`config.mk`:
```
export PLATFORM = ihp-sg13g2
export DESIGN_NAME = ship_registry_ctrl
export DESIGN_NICKNAME = d
export VERILOG_FILES = /design/src/rtl/ship_registry_ctrl.sv
export SDC_FILE = /design/constraint.sdc
export NUM_CORES = 1
export LEC_CHECK = 0
export BUFFER_PORTS_ARGS = -buffer_cell sg13g2_buf_4
export CORE_ASPECT_RATIO = 0.6
export CORE_MARGIN = 24
export CORE_UTILIZATION = 50
export DETAILED_ROUTE_END_ITERATION = 12
export GPL_TIMING_DRIVEN = 0
export MAX_ROUTING_LAYER = Metal4
export PLACE_DENSITY = 0.68
export SLEW_MARGIN = 10
export SYNTH_ARGS = -nofsm -noshare
export SYNTH_HDL_FRONTEND = slang
export SYNTH_SLANG_ARGS = --single-unit
export TNS_END_PERCENT = 100
```
`constraint.sdc`:
```
create_clock -name clk_i -period 2.39 [get_ports clk_i]
set_input_delay 0.1195 -clock clk_i [delete_from_list [all_inputs] [get_ports clk_i]]
set_output_delay 0.1195 -clock clk_i [all_outputs]
set_load 0.03 [all_outputs]
```
`src/rtl/ship_registry_ctrl.sv`:
```
// ship_registry_ctrl: battleship fleet store with single-cycle shot resolution.
//   Optional feature macro: SHOT_STATS_EN (adds shot_count_o / hit_count_o).
//   Ports:
//     clk_i, rst_ni          clock, asynchronous active-low reset
//     clear_i                synchronous wipe back to LOAD
//     active_ships_i         ships in play, sampled on start_i
//     load_*_i               cell write (ship, slot, cell) during LOAD
//     start_i                LOAD -> PLAY
//     shot_valid_i/ready_o   shot handshake, shot_cell_i targeted cell
//     result_*_o/ready_i     registered shot result handshake
//     sunk_mask_o, all_sunk_o registered fleet status
//     state_o                00 LOAD, 01 PLAY, 10 RESULT, 11 DONE
module ship_registry_ctrl #(
  parameter int NUM_SHIPS = 5,
  parameter int MAX_LEN = 5,
  parameter int CELL_W = 5,
  localparam int SW = NUM_SHIPS > 1 ? $clog2(NUM_SHIPS) : 1,
  localparam int LW = MAX_LEN > 1 ? $clog2(MAX_LEN) : 1,
  localparam int AW = $clog2(NUM_SHIPS + 1)
) (
  input  logic              clk_i,
  input  logic              rst_ni,
  input  logic              clear_i,
  input  logic [AW-1:0]     active_ships_i,
  input  logic              load_valid_i,
  input  logic [SW-1:0]     load_ship_i,
  input  logic [LW-1:0]     load_slot_i,
  input  logic [CELL_W-1:0] load_cell_i,
  input  logic              start_i,
  input  logic              shot_valid_i,
  input  logic [CELL_W-1:0] shot_cell_i,
  output logic              shot_ready_o,
  output logic              result_valid_o,
  input  logic              result_ready_i,
  output logic              result_hit_o,
  output logic              result_sunk_o,
  output logic [SW-1:0]     result_ship_o,
  output logic [NUM_SHIPS-1:0] sunk_mask_o,
  output logic              all_sunk_o,
`ifdef SHOT_STATS_EN
  output logic [7:0]        shot_count_o,
  output logic [7:0]        hit_count_o,
`endif
  output logic [1:0]        state_o
);
  typedef enum logic [1:0] {LOAD = 2'b00, PLAY = 2'b01, RESULT = 2'b10, DONE = 2'b11} state_t;
  state_t state_q, state_d;
  logic [CELL_W-1:0] cells_q [NUM_SHIPS][MAX_LEN];
  logic [CELL_W-1:0] cells_d [NUM_SHIPS][MAX_LEN];
  logic [NUM_SHIPS-1:0] loaded_q, loaded_d, match, zero_after, zero_d, sunk_d;
  logic [AW-1:0] active_q, active_d;
  logic all_d, hit, win_sunk, shot_fire, start_ok, load_ok;
  logic [SW-1:0] win;
  logic res_hit_q, res_sunk_q;
  logic [SW-1:0] res_ship_q;
  logic [NUM_SHIPS-1:0] sunk_mask_q;
  logic all_sunk_q;
  assign shot_fire = state_q == PLAY && shot_valid_i;
  assign start_ok = state_q == LOAD && start_i && active_ships_i != '0;
  assign load_ok = state_q == LOAD && load_valid_i && int'(load_ship_i) < NUM_SHIPS
                   && int'(load_slot_i) < MAX_LEN;
  assign active_d = clear_i ? '0
                  : start_ok ? (int'(active_ships_i) > NUM_SHIPS ? AW'(NUM_SHIPS) : active_ships_i)
                  : active_q;
  // zero_after[i]: ship i would be empty once every slot equal to shot_cell is cleared
  always_comb begin
    match = '0;
    zero_after = '0;
    hit = 1'b0;
    win = '0;
    win_sunk = 1'b0;
    for (int i = 0; i < NUM_SHIPS; i++) begin
      zero_after[i] = 1'b1;
      for (int j = 0; j < MAX_LEN; j++) begin
        if (cells_q[i][j] == shot_cell_i && shot_cell_i != '0 && i < int'(active_q)) match[i] = 1'b1;
        if (cells_q[i][j] != '0 && cells_q[i][j] != shot_cell_i) zero_after[i] = 1'b0;
      end
    end
    // descending scan so the lowest-index matching ship wins
    for (int i = NUM_SHIPS - 1; i >= 0; i--) begin
      if (match[i]) begin
        hit = 1'b1;
        win = SW'(i);
        win_sunk = zero_after[i];
      end
    end
  end
  always_comb begin
    cells_d = cells_q;
    loaded_d = loaded_q;
    for (int i = 0; i < NUM_SHIPS; i++) begin
      for (int j = 0; j < MAX_LEN; j++) begin
        if (clear_i) cells_d[i][j] = '0;
        else if (load_ok && int'(load_ship_i) == i && int'(load_slot_i) == j) cells_d[i][j] = load_cell_i;
        else if (shot_fire && hit && int'(win) == i && cells_q[i][j] == shot_cell_i) cells_d[i][j] = '0;
      end
      loaded_d[i] = clear_i ? 1'b0
                  : (load_ok && int'(load_ship_i) == i && load_cell_i != '0) ? 1'b1
                  : loaded_q[i];
    end
  end
  // fleet status from next-state cells so it lands together with result_valid
  always_comb begin
    zero_d = '0;
    sunk_d = '0;
    all_d = active_d != '0;
    for (int i = 0; i < NUM_SHIPS; i++) begin
      zero_d[i] = 1'b1;
      for (int j = 0; j < MAX_LEN; j++) if (cells_d[i][j] != '0) zero_d[i] = 1'b0;
      if (i < int'(active_d)) begin
        sunk_d[i] = loaded_d[i] && zero_d[i];
        if (!zero_d[i]) all_d = 1'b0;
      end
    end
  end
  always_ff @(posedge clk_i or negedge rst_ni) begin
    if (!rst_ni) state_q <= LOAD;
    else state_q <= state_d;
  end
  always_comb begin
    state_d = clear_i ? LOAD
            : start_ok ? PLAY
            : shot_fire ? RESULT
            : (state_q == RESULT && result_ready_i) ? (all_sunk_q ? DONE : PLAY)
            : state_q;
  end
  always_comb begin
    shot_ready_o = state_q == PLAY;
    result_valid_o = state_q == RESULT;
    state_o = state_q;
  end
  always_ff @(posedge clk_i or negedge rst_ni) begin
    if (!rst_ni) begin
      cells_q <= '{default: '0};
      loaded_q <= '0;
      active_q <= '0;
      sunk_mask_q <= '0;
      all_sunk_q <= 1'b0;
      res_hit_q <= 1'b0;
      res_sunk_q <= 1'b0;
      res_ship_q <= '0;
    end else begin
      cells_q <= cells_d;
      loaded_q <= loaded_d;
      active_q <= active_d;
      sunk_mask_q <= sunk_d;
      all_sunk_q <= all_d;
      if (clear_i) begin
        res_hit_q <= 1'b0;
        res_sunk_q <= 1'b0;
        res_ship_q <= '0;
      end else if (shot_fire) begin
        res_hit_q <= hit;
        res_sunk_q <= hit && win_sunk;
        res_ship_q <= hit ? win : '0;
      end
    end
  end
  assign result_hit_o = res_hit_q;
  assign result_sunk_o = res_sunk_q;
  assign result_ship_o = res_ship_q;
  assign sunk_mask_o = sunk_mask_q;
  assign all_sunk_o = all_sunk_q;
`ifdef SHOT_STATS_EN
  logic [7:0] shot_cnt_q, hit_cnt_q;
  always_ff @(posedge clk_i or negedge rst_ni) begin
    if (!rst_ni) begin
      shot_cnt_q <= '0;
      hit_cnt_q <= '0;
    end else if (clear_i) begin
      shot_cnt_q <= '0;
      hit_cnt_q <= '0;
    end else if (shot_fire) begin
      if (shot_cnt_q != 8'hff) shot_cnt_q <= shot_cnt_q + 8'd1;
      if (hit && hit_cnt_q != 8'hff) hit_cnt_q <= hit_cnt_q + 8'd1;
    end
  end
  assign shot_count_o = shot_cnt_q;
  assign hit_count_o = hit_cnt_q;
`endif
endmodule
```
* Word level (Yosys, flattened, before mapping) *
Index checks and enable logic that the tools add are counted.

storage, ports and cells
  bits of input ports = 26
  bits in registers = 146
  output and inout bits = 15
  logic and storage cells = 529

operators by class
  magnitude comparators = 13
  mux-type cells = 205
  reduce and logical (&&, ||, !) cells = 214
  equal/unequal tests = 64

operators with widths
  cell                count
  $mux 5              75
  $reduce_bool 5->1   52
  $logic_and 1x1->1   154
  $eq 5x5->1          25
  $ne 5x5->1          25
  $mux 1              114
  $mux 3              11
  $eq 3x3->1 const B  9
  $lt 1x3->1 const A  4
  $lt 2x3->1 const A  4
  $mux 2              5
  $eq 3x2->1 const B  3
  $logic_not 3->1     3
  $lt 3x3->1 const A  2
  $lt 3x3->1 const B  2
  $reduce_bool 3->1   2
  $reduce_bool 4->1   1
  $gt 3x3->1 const B  1
  $eq 2x1->1 const B  1
  $eq 2x2->1 const B  1
  $logic_not 2->1     1
  $reduce_bool 2->1   1

* Logic depth before layout (Yosys ltp) *
Gate-level depths: netlist of the first run.

  depth after elaboration = 35
  mapped depth = 16
  depth with buffers taken out = 10

* Worst setup path after synthesis of the first run *
No wires, ideal clock.

  kind = register to register
  from = register state_q[0] (netlist: state_o[0])
  to = register all_sunk_q (netlist: all_sunk_o)
  stages on the path, launching flop included = 13
  path buffers = 2
  setup slack = 0.272 ns
  data arrival time = 1.979 ns
  period minus slack after synthesis = 2.118 ns
  setup time = 0.139 ns
  data required time = 2.251 ns
  cell sequence = dfrbpq_1 nor2b_1 nand2_2 nor2_1 and4_1 buf_1 buf_4 a21oi_1 nor4_1 nand4_1 nor3_1 nand3_1 a221oi_1

between the ends
  word-level cells in the longest chain between the ends = 24
  elaborated cells between the ends (all ways) = 212
  classes of those cells = order compare (5); eq/ne (1); mux (112); reduce/logical (94)

ends and longest elaborated chain
  item                            RTL line  RTL
  start, declared                 47        state_t state_q, state_d;
  start signal, assigned          118       else state_q <= state_d;
  $eq 2x1->1 (*)                  -
  named net shot_ready_o          32        output logic shot_ready_o,
  $logic_and 1x1->1 (*)           58        assign shot_fire = state_q == PLAY && shot_valid_i;
  $logic_and 1x1->1 (*)           95        else if (shot_fire && hit && int'(win) == i && cells_q[i][j] == shot_cell_i) cells_d[i][j] = '0;
  $logic_and 1x1->1 (2 in a row)  95
  $mux 5                          95
  $mux 5                          94        else if (load_ok && int'(load_ship_i) == i && int'(load_slot_i) == j) cells_d[i][j] = load_cell_i;
  $mux 5                          93        if (clear_i) cells_d[i][j] = '0;
  [... 9 more ...]                -
  $mux 1                          110       if (i < int'(active_d)) begin
  $mux 1                          112       if (!zero_d[i]) all_d = 1'b0;
  $mux 1                          110
  $mux 1                          112
  $mux 1                          110
  $mux 1                          112
  $mux 1 (*)                      110
  named net all_d                 52        logic all_d, hit, win_sunk, shot_fire, start_ok, load_ok;
  end signal, assigned            147       all_sunk_q <= all_d;
  end, declared                   57        logic all_sunk_q;

Mark *: on every way through the listed nets, which the timed path passes. The rest lies on a longest branch.
A chain may end at the register's enable or synchronous reset.

* Final worst setup path of the first run *
  from = input port shot_cell_i[4]
  to = register all_sunk_q (netlist: all_sunk_o)

between the ends
  word-level cells in the longest chain between the ends = 35
  elaborated cells between the ends (all ways) = 282
  classes of those cells = eq/ne (29); mux (145); reduce/logical (108)

ends and longest elaborated chain
  item                                                         RTL line  RTL
  start, declared                                              31        input logic [CELL_W-1:0] shot_cell_i,
  $eq 5x5->1 / $reduce_bool 5->1 (equally long branches)       75, 95
  $logic_and 1x1->1 (2 in a row)                               75        if (cells_q[i][j] == shot_cell_i && shot_cell_i != '0 && i < int'(active_q)) match[i] = 1'b1;
  $mux 1 (5 in a row)                                          75
  $mux 3 / $mux 1 (equally long branches) (5 in a row)         81        if (match[i]) begin
  $logic_not 3->1 / $logic_and 1x1->1 (equally long branches)  95
  $logic_and 1x1->1 (2 in a row)                               95
  $mux 5                                                       95
  $mux 5                                                       94
  [... 10 more ...]                                            -
  $mux 1                                                       110
  $mux 1                                                       112
  $mux 1                                                       110
  $mux 1                                                       112
  $mux 1                                                       110
  $mux 1                                                       112
  $mux 1 (*)                                                   110
  named net all_d                                              52

Marked as above.

==> metrics.md, run 1 <==
| Metric | Value |
|---|---|
| Status | `finished, violations left` |
| Failing checks | `fanout limit, setup timing` |
| PortBufs | `28` |
| Vias | `10300` |
| Worst Path Arrival | `2.66 ns` |
| Initial antenna violation count | `0` |
| Metal4 Routed Length | `3440 um` |
| Power Dens Cells | `330 nW/um^2` |
| CTS Sinks | `146` |
| Internal power | `0.00557 W` |
| Die height | `196 um` |
| Most common cell in the netlist | `dfrbpq_1` |
| Sequential area share after synthesis | `39.3%` |
| HPWL after DPL | `42400 um` |
| CTS tree | `done` |
| Post-route total power | `0.00700 W` |
| Syn avg cell area | `14.8 um^2` |
| Critical R2R Capture | `all_sunk_o` |
| Setup TNS | `-0.0500 ns` |
| Warnings, synthesis | `1` |
| Clk root buf | `buf_8` |
| Worst-path clk slew | `0.03 ns` |
| Tap Count | `0` |
| RePlAce Congestion | `0.707` |
| RSZ-0062 raised after global routing | `true` |
| Sequential power share | `47.8%` |
| Syn Inst Count | `1228` |
| Antenna Cells | `0` |
| Global-route wire length before repair | `80000 um` |
| Final min period | `2.44 ns` |
| Clock power frac | `42.6%` |
| Worst EP required | `2.61 ns` |
| Sw power | `0.00143 W` |
| Final nets | `1440` |
| GRT Resource Usage Total | `17.0%` |
| Share of the synthesized area in the top cell type | `39.3%` |
| CTS Buf Count | `49` |
| Worst Setup EP | `all_sunk_o` |
| Most frequently used flop master after synthesis | `dfrbpq_1` |
| 1st-iter DRT viols | `957` |
| Final setup margin | `-0.0500 ns` |
| Metal3 wire len | `30900 um` |
| I/O Pins | `41` |
| Comb pwr share | `9.6%` |
| Share of cells above drive strength 1 | `11.9%` |
| # setup viols final | `1` |
| Post-synth top area cell | `dfrbpq_1` |
| Routed vias/inst | `7.25` |
| Drt pass-1 iters | `5` |
| R2R Path Start | `active_q[0]` |
| Clock latency on the worst-skew pair | `0.38 ns` |
| Post-Syn Area | `18200 um^2` |
| Core box area | `35400 um^2` |
| Drt wl/cell | `38.7 um` |
| Leak | `1020 nW` |
| Synth Register Bits | `146` |
| FMAX | `410 MHz` |
| HP Class | `input pin to flop` |
| H-tree levels | `5` |
| Synth cell types | `35` |
| Die ar. | `57600 um^2` |
| WL final | `55200 um` |
| R2R cell count | `12` |
| Max Root-Sink Buffers | `3` |
| Critical Path Sink Type | `flop` |
| Tightest Pin Transition | `0.586 ns` |
| Peak VDD IR | `8.45 mV` |
| Syn_nets | `1254` |
| CP Class | `input pin to flop` |
| Max-fanout violation count | `1` |
| Post-synth top cells | `146 x dfrbpq_1, 124 x nor2_1, 113 x xor2_1` |
| Initial Util | `51.5%` |
| GRT Residual Overflow | `0` |
| Number of global-route vias before repair | `10400` |
| Max Cap Viol | `0` |
| Fin Clk Skew | `0.0112 ns` |
| Largest net degree at the start of global routing | `17` |
| Final period utilization | `102%` |
| Hold Fails Final Rpt | `0` |
| Residual DRC | `0` |
| Relative slew slack | `76.6%` |
| Net Sw Frac | `20.4%` |
| Synth-to-Final Area Change | `16.6%` |
| Die width | `294 um` |
| Final Max Tran Viols | `0` |
| Setup crit start | `shot_cell_i[4]` |
| Crit path launch type | `input pin` |
| Row count | `38` |
| Reg2reg setup slack | `-0.03 ns` |
| ANT nets after route | `0` |
| Ranking of synthesized cells by area | `dfrbpq_1 39%, xor2_1 9.0%, a22oi_1 6.3%` |
| DRT Metal2 WL | `20900 um` |
| Critical Path Fanout Max | `8` |
==> cells by family after synthesis <==
group	Yosys count	share of synthesized area [%]
mux	24	2.39
compound gates	264	15.2
flops	146	39.3
xor+xnor	125	9.97
buf+inv	170	8.58
simple gates	499	24.5
==> layer usage <==
metal,global-route usage (%),vias to the layer above,part of all wire (%)
Metal1,-,4775,-
Metal2,23.3,4989,38
Metal3,25.4,578,56
Metal4,0.259,0,6.2
Metal5,-,-,0
==> worst min-delay path by stage <==
stage | from | to | slack [ns] | cells after the start
final | active_ships_i[0] | state_o[0] | 0.09 | 4
after global routing | active_ships_i[0] | state_o[0] | 0.1 | 4
after CTS | active_ships_i[0] | state_o[0] | 0.06 | 4
after detailed placement | loaded_q[4] | loaded_q[4] | 0.28 | 2
after global placement | loaded_q[4] | loaded_q[4] | 0.27 | 2
after floorplan | shot_valid_i | state_o[0] | 0.21 | 1
==> critical path, cell delays in order <==
cell	delay, ns
buf_16	0.07
buf_16	0.07
buf_2	0.21
buf_8	0.14
buf_2	0.20
xnor2_1	0.11
nand3_1	0.09
nand4_1	0.14
buf_1	0.18
a21oi_1	0.20
a221oi_1	0.24
a221oi_1	0.21
and4_2	0.24
nand4_1	0.22
a221oi_1	0.21
==> per-stage QoR <==
stage | hold WS [ns] | setup WS [ns] | utilization (%) | instances | instance area (um^2)
after floorplan | 0.206 | 0.272 | - | 1228 | 18200
after global placement | 0.273 | -0.189 | 52.6 | 1256 | 18600
after detailed placement | 0.279 | -1.05 | 54.3 | 1336 | 19200
after CTS | 0.0609 | -0.125 | 59.1 | 1407 | 20900
after global routing | 0.0978 | -0.136 | 60.0 | 1426 | 21200
final | 0.0904 | -0.0500 | 60.0 | 1426 | 21200
==> flip-flops by register name, summed over array words and instances, names as in the netlist <==
register	flops
result_hit_o	1
sunk_mask_o	5
loaded_q	5
result_ship_o	3
all_sunk_o	1
cells_q	125
state_o	2
result_sunk_o	1
active_q	3
==> area by class of cell <==
cell class / instances / area, um^2
Buffer: 92 / 1160
Clock buffer: 49 / 1500
Clock inverter: 14 / 76.2
Fill cell: 1900 / 14100
Inverter: 77 / 419
Multi-Input combinational cell: 912 / 9550
Sequential cell: 146 / 7170
Timing Repair Buffer: 136 / 1350
==> power groups by stage <==
stage | combinational (W) | clock (W) | sequential (W)
6_report | 0.000672 | 0.00298 | 0.00335
5_1_grt | 0.000698 | 0.00308 | 0.00335
4_1_cts | 0.000614 | 0.00296 | 0.00335
3_5_place_dp | 0.000603 | 0 | 0.00338
3_3_place_gp | 0.000549 | 0 | 0.00338
2_1_floorplan | 0.000333 | 0 | 0.00338
==> timing repair <==
| action | in CTS | in global routing |
|---|---|---|
| hold endpoints to repair | 2 | 0 |
| pin swaps | 6 | 19 |
| hold buffers | 2 | 0 |
| resized for setup | 16 | 37 |
| endpoints found under the setup margin | 53 | 38 |
| setup buffers | 6 | 20 |
==> placed cells by master (no fill, tap or decap), drive strengths merged <==
cell type / instances
buf: 275
dfrbpq: 146
nor2: 125
xor2: 113
a22oi: 106
inv: 91
nand2: 80
nor3: 68
a21oi: 63
o21ai: 58
and2: 49
nand3: 35
nor4: 29
a221oi: 28
nand2b: 24
mux2: 24
nor2b: 24
nand4: 15
and3: 13
xnor2: 12
or2: 12
and4: 11
a21o: 9
or3: 7
or4: 4
nand3b: 3
dlygate4sd3: 2
(Power assumes the default switching activity.)
==> inputs of run 2 (changes only) <==
- RECOVER_POWER: default -> 100
==> metrics.md, run 2 (synthesized netlist as in run 1, its figures left out) <==
| Metric | Value |
|---|---|
| Status | `finished, violations left` |
| Failing checks | `fanout limit, setup timing` |
| R2R cell count | `12` |
| Hold_sp | `active_ships_i[0]` |
| Reg2reg setup slack | `-0.07 ns` |
| Max-fanout violation count | `1` |
| RePlAce Congestion | `0.707` |
| Tap Count | `0` |
| GRT Resource Usage Total | `17.0%` |
| Power Dens Cells | `331 nW/um^2` |
| Leak | `1020 nW` |
| DRT Metal2 WL | `20800 um` |
| R2R Path Start | `active_q[0]` |
| Worst-path clk slew | `0.03 ns` |
| RSZ-0062 raised after global routing | `true` |
| Initial Util | `51.5%` |
| Worst Path Arrival | `2.68 ns` |
| Synth-to-Final Area Change | `16.0%` |
| Pre-CTS setup slack | `-1.05 ns` |
| Critical Path Fanout Max | `8` |
| Residual DRC | `0` |
| Max Cap Viol | `0` |
| 1st-iter DRT viols | `908` |
| Relative slew slack | `75.8%` |
| Routed vias/inst | `7.29` |
| Fin cells | `1426` |
| Critical Path Sink Type | `flop` |
| FILL cells | `1914` |
| Metal4 Routed Length | `3430 um` |
| Placed cell count | `1336` |
| ANT nets after route | `0` |
| Metal3 wire len | `31000 um` |
| Tightest Pin Transition | `0.606 ns` |
| Clock latency on the worst-skew pair | `0.38 ns` |
| Clk root buf | `buf_8` |
| Final nets | `1440` |
| WL final | `55300 um` |
| Most common cell after layout, fill and taps aside | `buf_1` |
| Drt pass-1 iters | `5` |
| CP Class | `input pin to flop` |
| Final min period | `2.46 ns` |
| HPWL after DPL | `42400 um` |
| PortBufs | `28` |
| Vias | `10400` |
| Post-DP Area | `19200 um^2` |
| Fin Clk Skew | `0.00968 ns` |
| HP Class | `input pin to flop` |
| Worst EP required | `2.61 ns` |
| Largest reg by FF count | `cells_q` |
| # setup viols final | `33` |
| CTS tree | `done` |
| Register area | `7170 um^2` |
| CTS Buf Count | `49` |
| Final Max Tran Viols | `0` |
| Initial antenna violation count | `0` |
| Core box area | `35400 um^2` |
| Crit path launch type | `input pin` |
| Number of global-route vias before repair | `10400` |
| Die height | `196 um` |
| H-tree levels | `5` |
| Max FFs per register | `125` |
| Final hold slack | `0.0936 ns` |
| Final setup margin | `-0.0719 ns` |
| FMAX | `406 MHz` |
| Die width | `294 um` |
| Peak VDD IR | `8.42 mV` |
| Drt wl/cell | `38.8 um` |
| Die ar. | `57600 um^2` |
| Worst hold path depth | `4` |
| CTS Sinks | `146` |
| Hold Fails Final Rpt | `0` |
| Final period utilization | `103%` |
| Max Root-Sink Buffers | `3` |
| Commonest non-fill, non-tap cells in the layout | `152 x buf_1, 139 x dfrbpq_1, 123 x nor2_1` |
| Area occupied by multi-input gates | `9550 um^2` |
| Post-route cell area | `21100 um^2` |
| DR top layer | `Metal4` |
| Global-route wire length before repair | `80000 um` |
| Largest net degree at the start of global routing | `17` |
| Setup crit start | `clear_i` |
| Row count | `38` |
| GRT Residual Overflow | `0` |
| Share of cells above drive strength 1 | `10.6%` |
| Hold Path End | `state_o[0]` |
| Critical R2R Capture | `all_sunk_o` |
| I/O Pins | `41` |
| Antenna Cells | `0` |
==> run 2: per-layer routing <==
layer / GRT usage [%] / up-vias
Metal2: 23.3 / 5048
Metal1: - / 4779
Metal4: 0.259 / 0
Metal5: - / -
Metal3: 25.4 / 573
==> run 2: area by class of cell <==
class / count / share of cell area (%)
timing repair buffer: 136 / 5.90
sequential: 146 / 33.9
buffer: 92 / 5.47
clock inverter: 14 / 0.361
clock buffer: 49 / 7.12
multi-input combinational: 912 / 45.2
inverter: 77 / 1.98
==> run 2: how the worst max path moves through the flow <==
stage	end	slack, ns
floorplan	all_sunk_o	0.27
global placement	all_sunk_o	-0.19
detailed placement	all_sunk_o	-1.05
CTS	all_sunk_o	-0.12
global route	all_sunk_o	-0.14
finish	all_sunk_o	-0.07
==> run 2: per-stage QoR <==
stage	TNS (ns)	total power [W]	utilization, %
after CTS	-0.125	0.00692	59.1
after global routing	-0.744	0.00712	59.7
after floorplan	0	0.00371	-
after detailed placement	-33.59	0.00398	54.3
final	-0.991	0.00699	59.7
after global placement	-0.189	0.00393	52.6
==> run 2: critical path, cell delays in order <==
cell,delay (ns)
buf_4,0.07
buf_1,0.12
buf_1,0.21
buf_1,0.18
buf_1,0.25
buf_1,0.17
buf_1,0.29
buf_2,0.22
buf_2,0.18
a21oi_1,0.09
a22oi_1,0.15
and3_1,0.18
nand4_1,0.22
a221oi_1,0.21
==> run 2: timing repair <==
| action | CTS | global route |
|---|---|---|
| endpoints found under the setup margin | 53 | 38 |
| hold buffers | 2 | 0 |
| pin swaps | 6 | 19 |
| resized for setup | 16 | 37 |
| setup buffers | 6 | 20 |
| endpoints found under the hold margin | 2 | 0 |
==> run 2: report_power, final <==
part	switching, W	internal [W]
registers	0.0000134	0.00334
clock network	0.000972	0.00200
logic	0.000436	0.000228
total	0.00142	0.00557
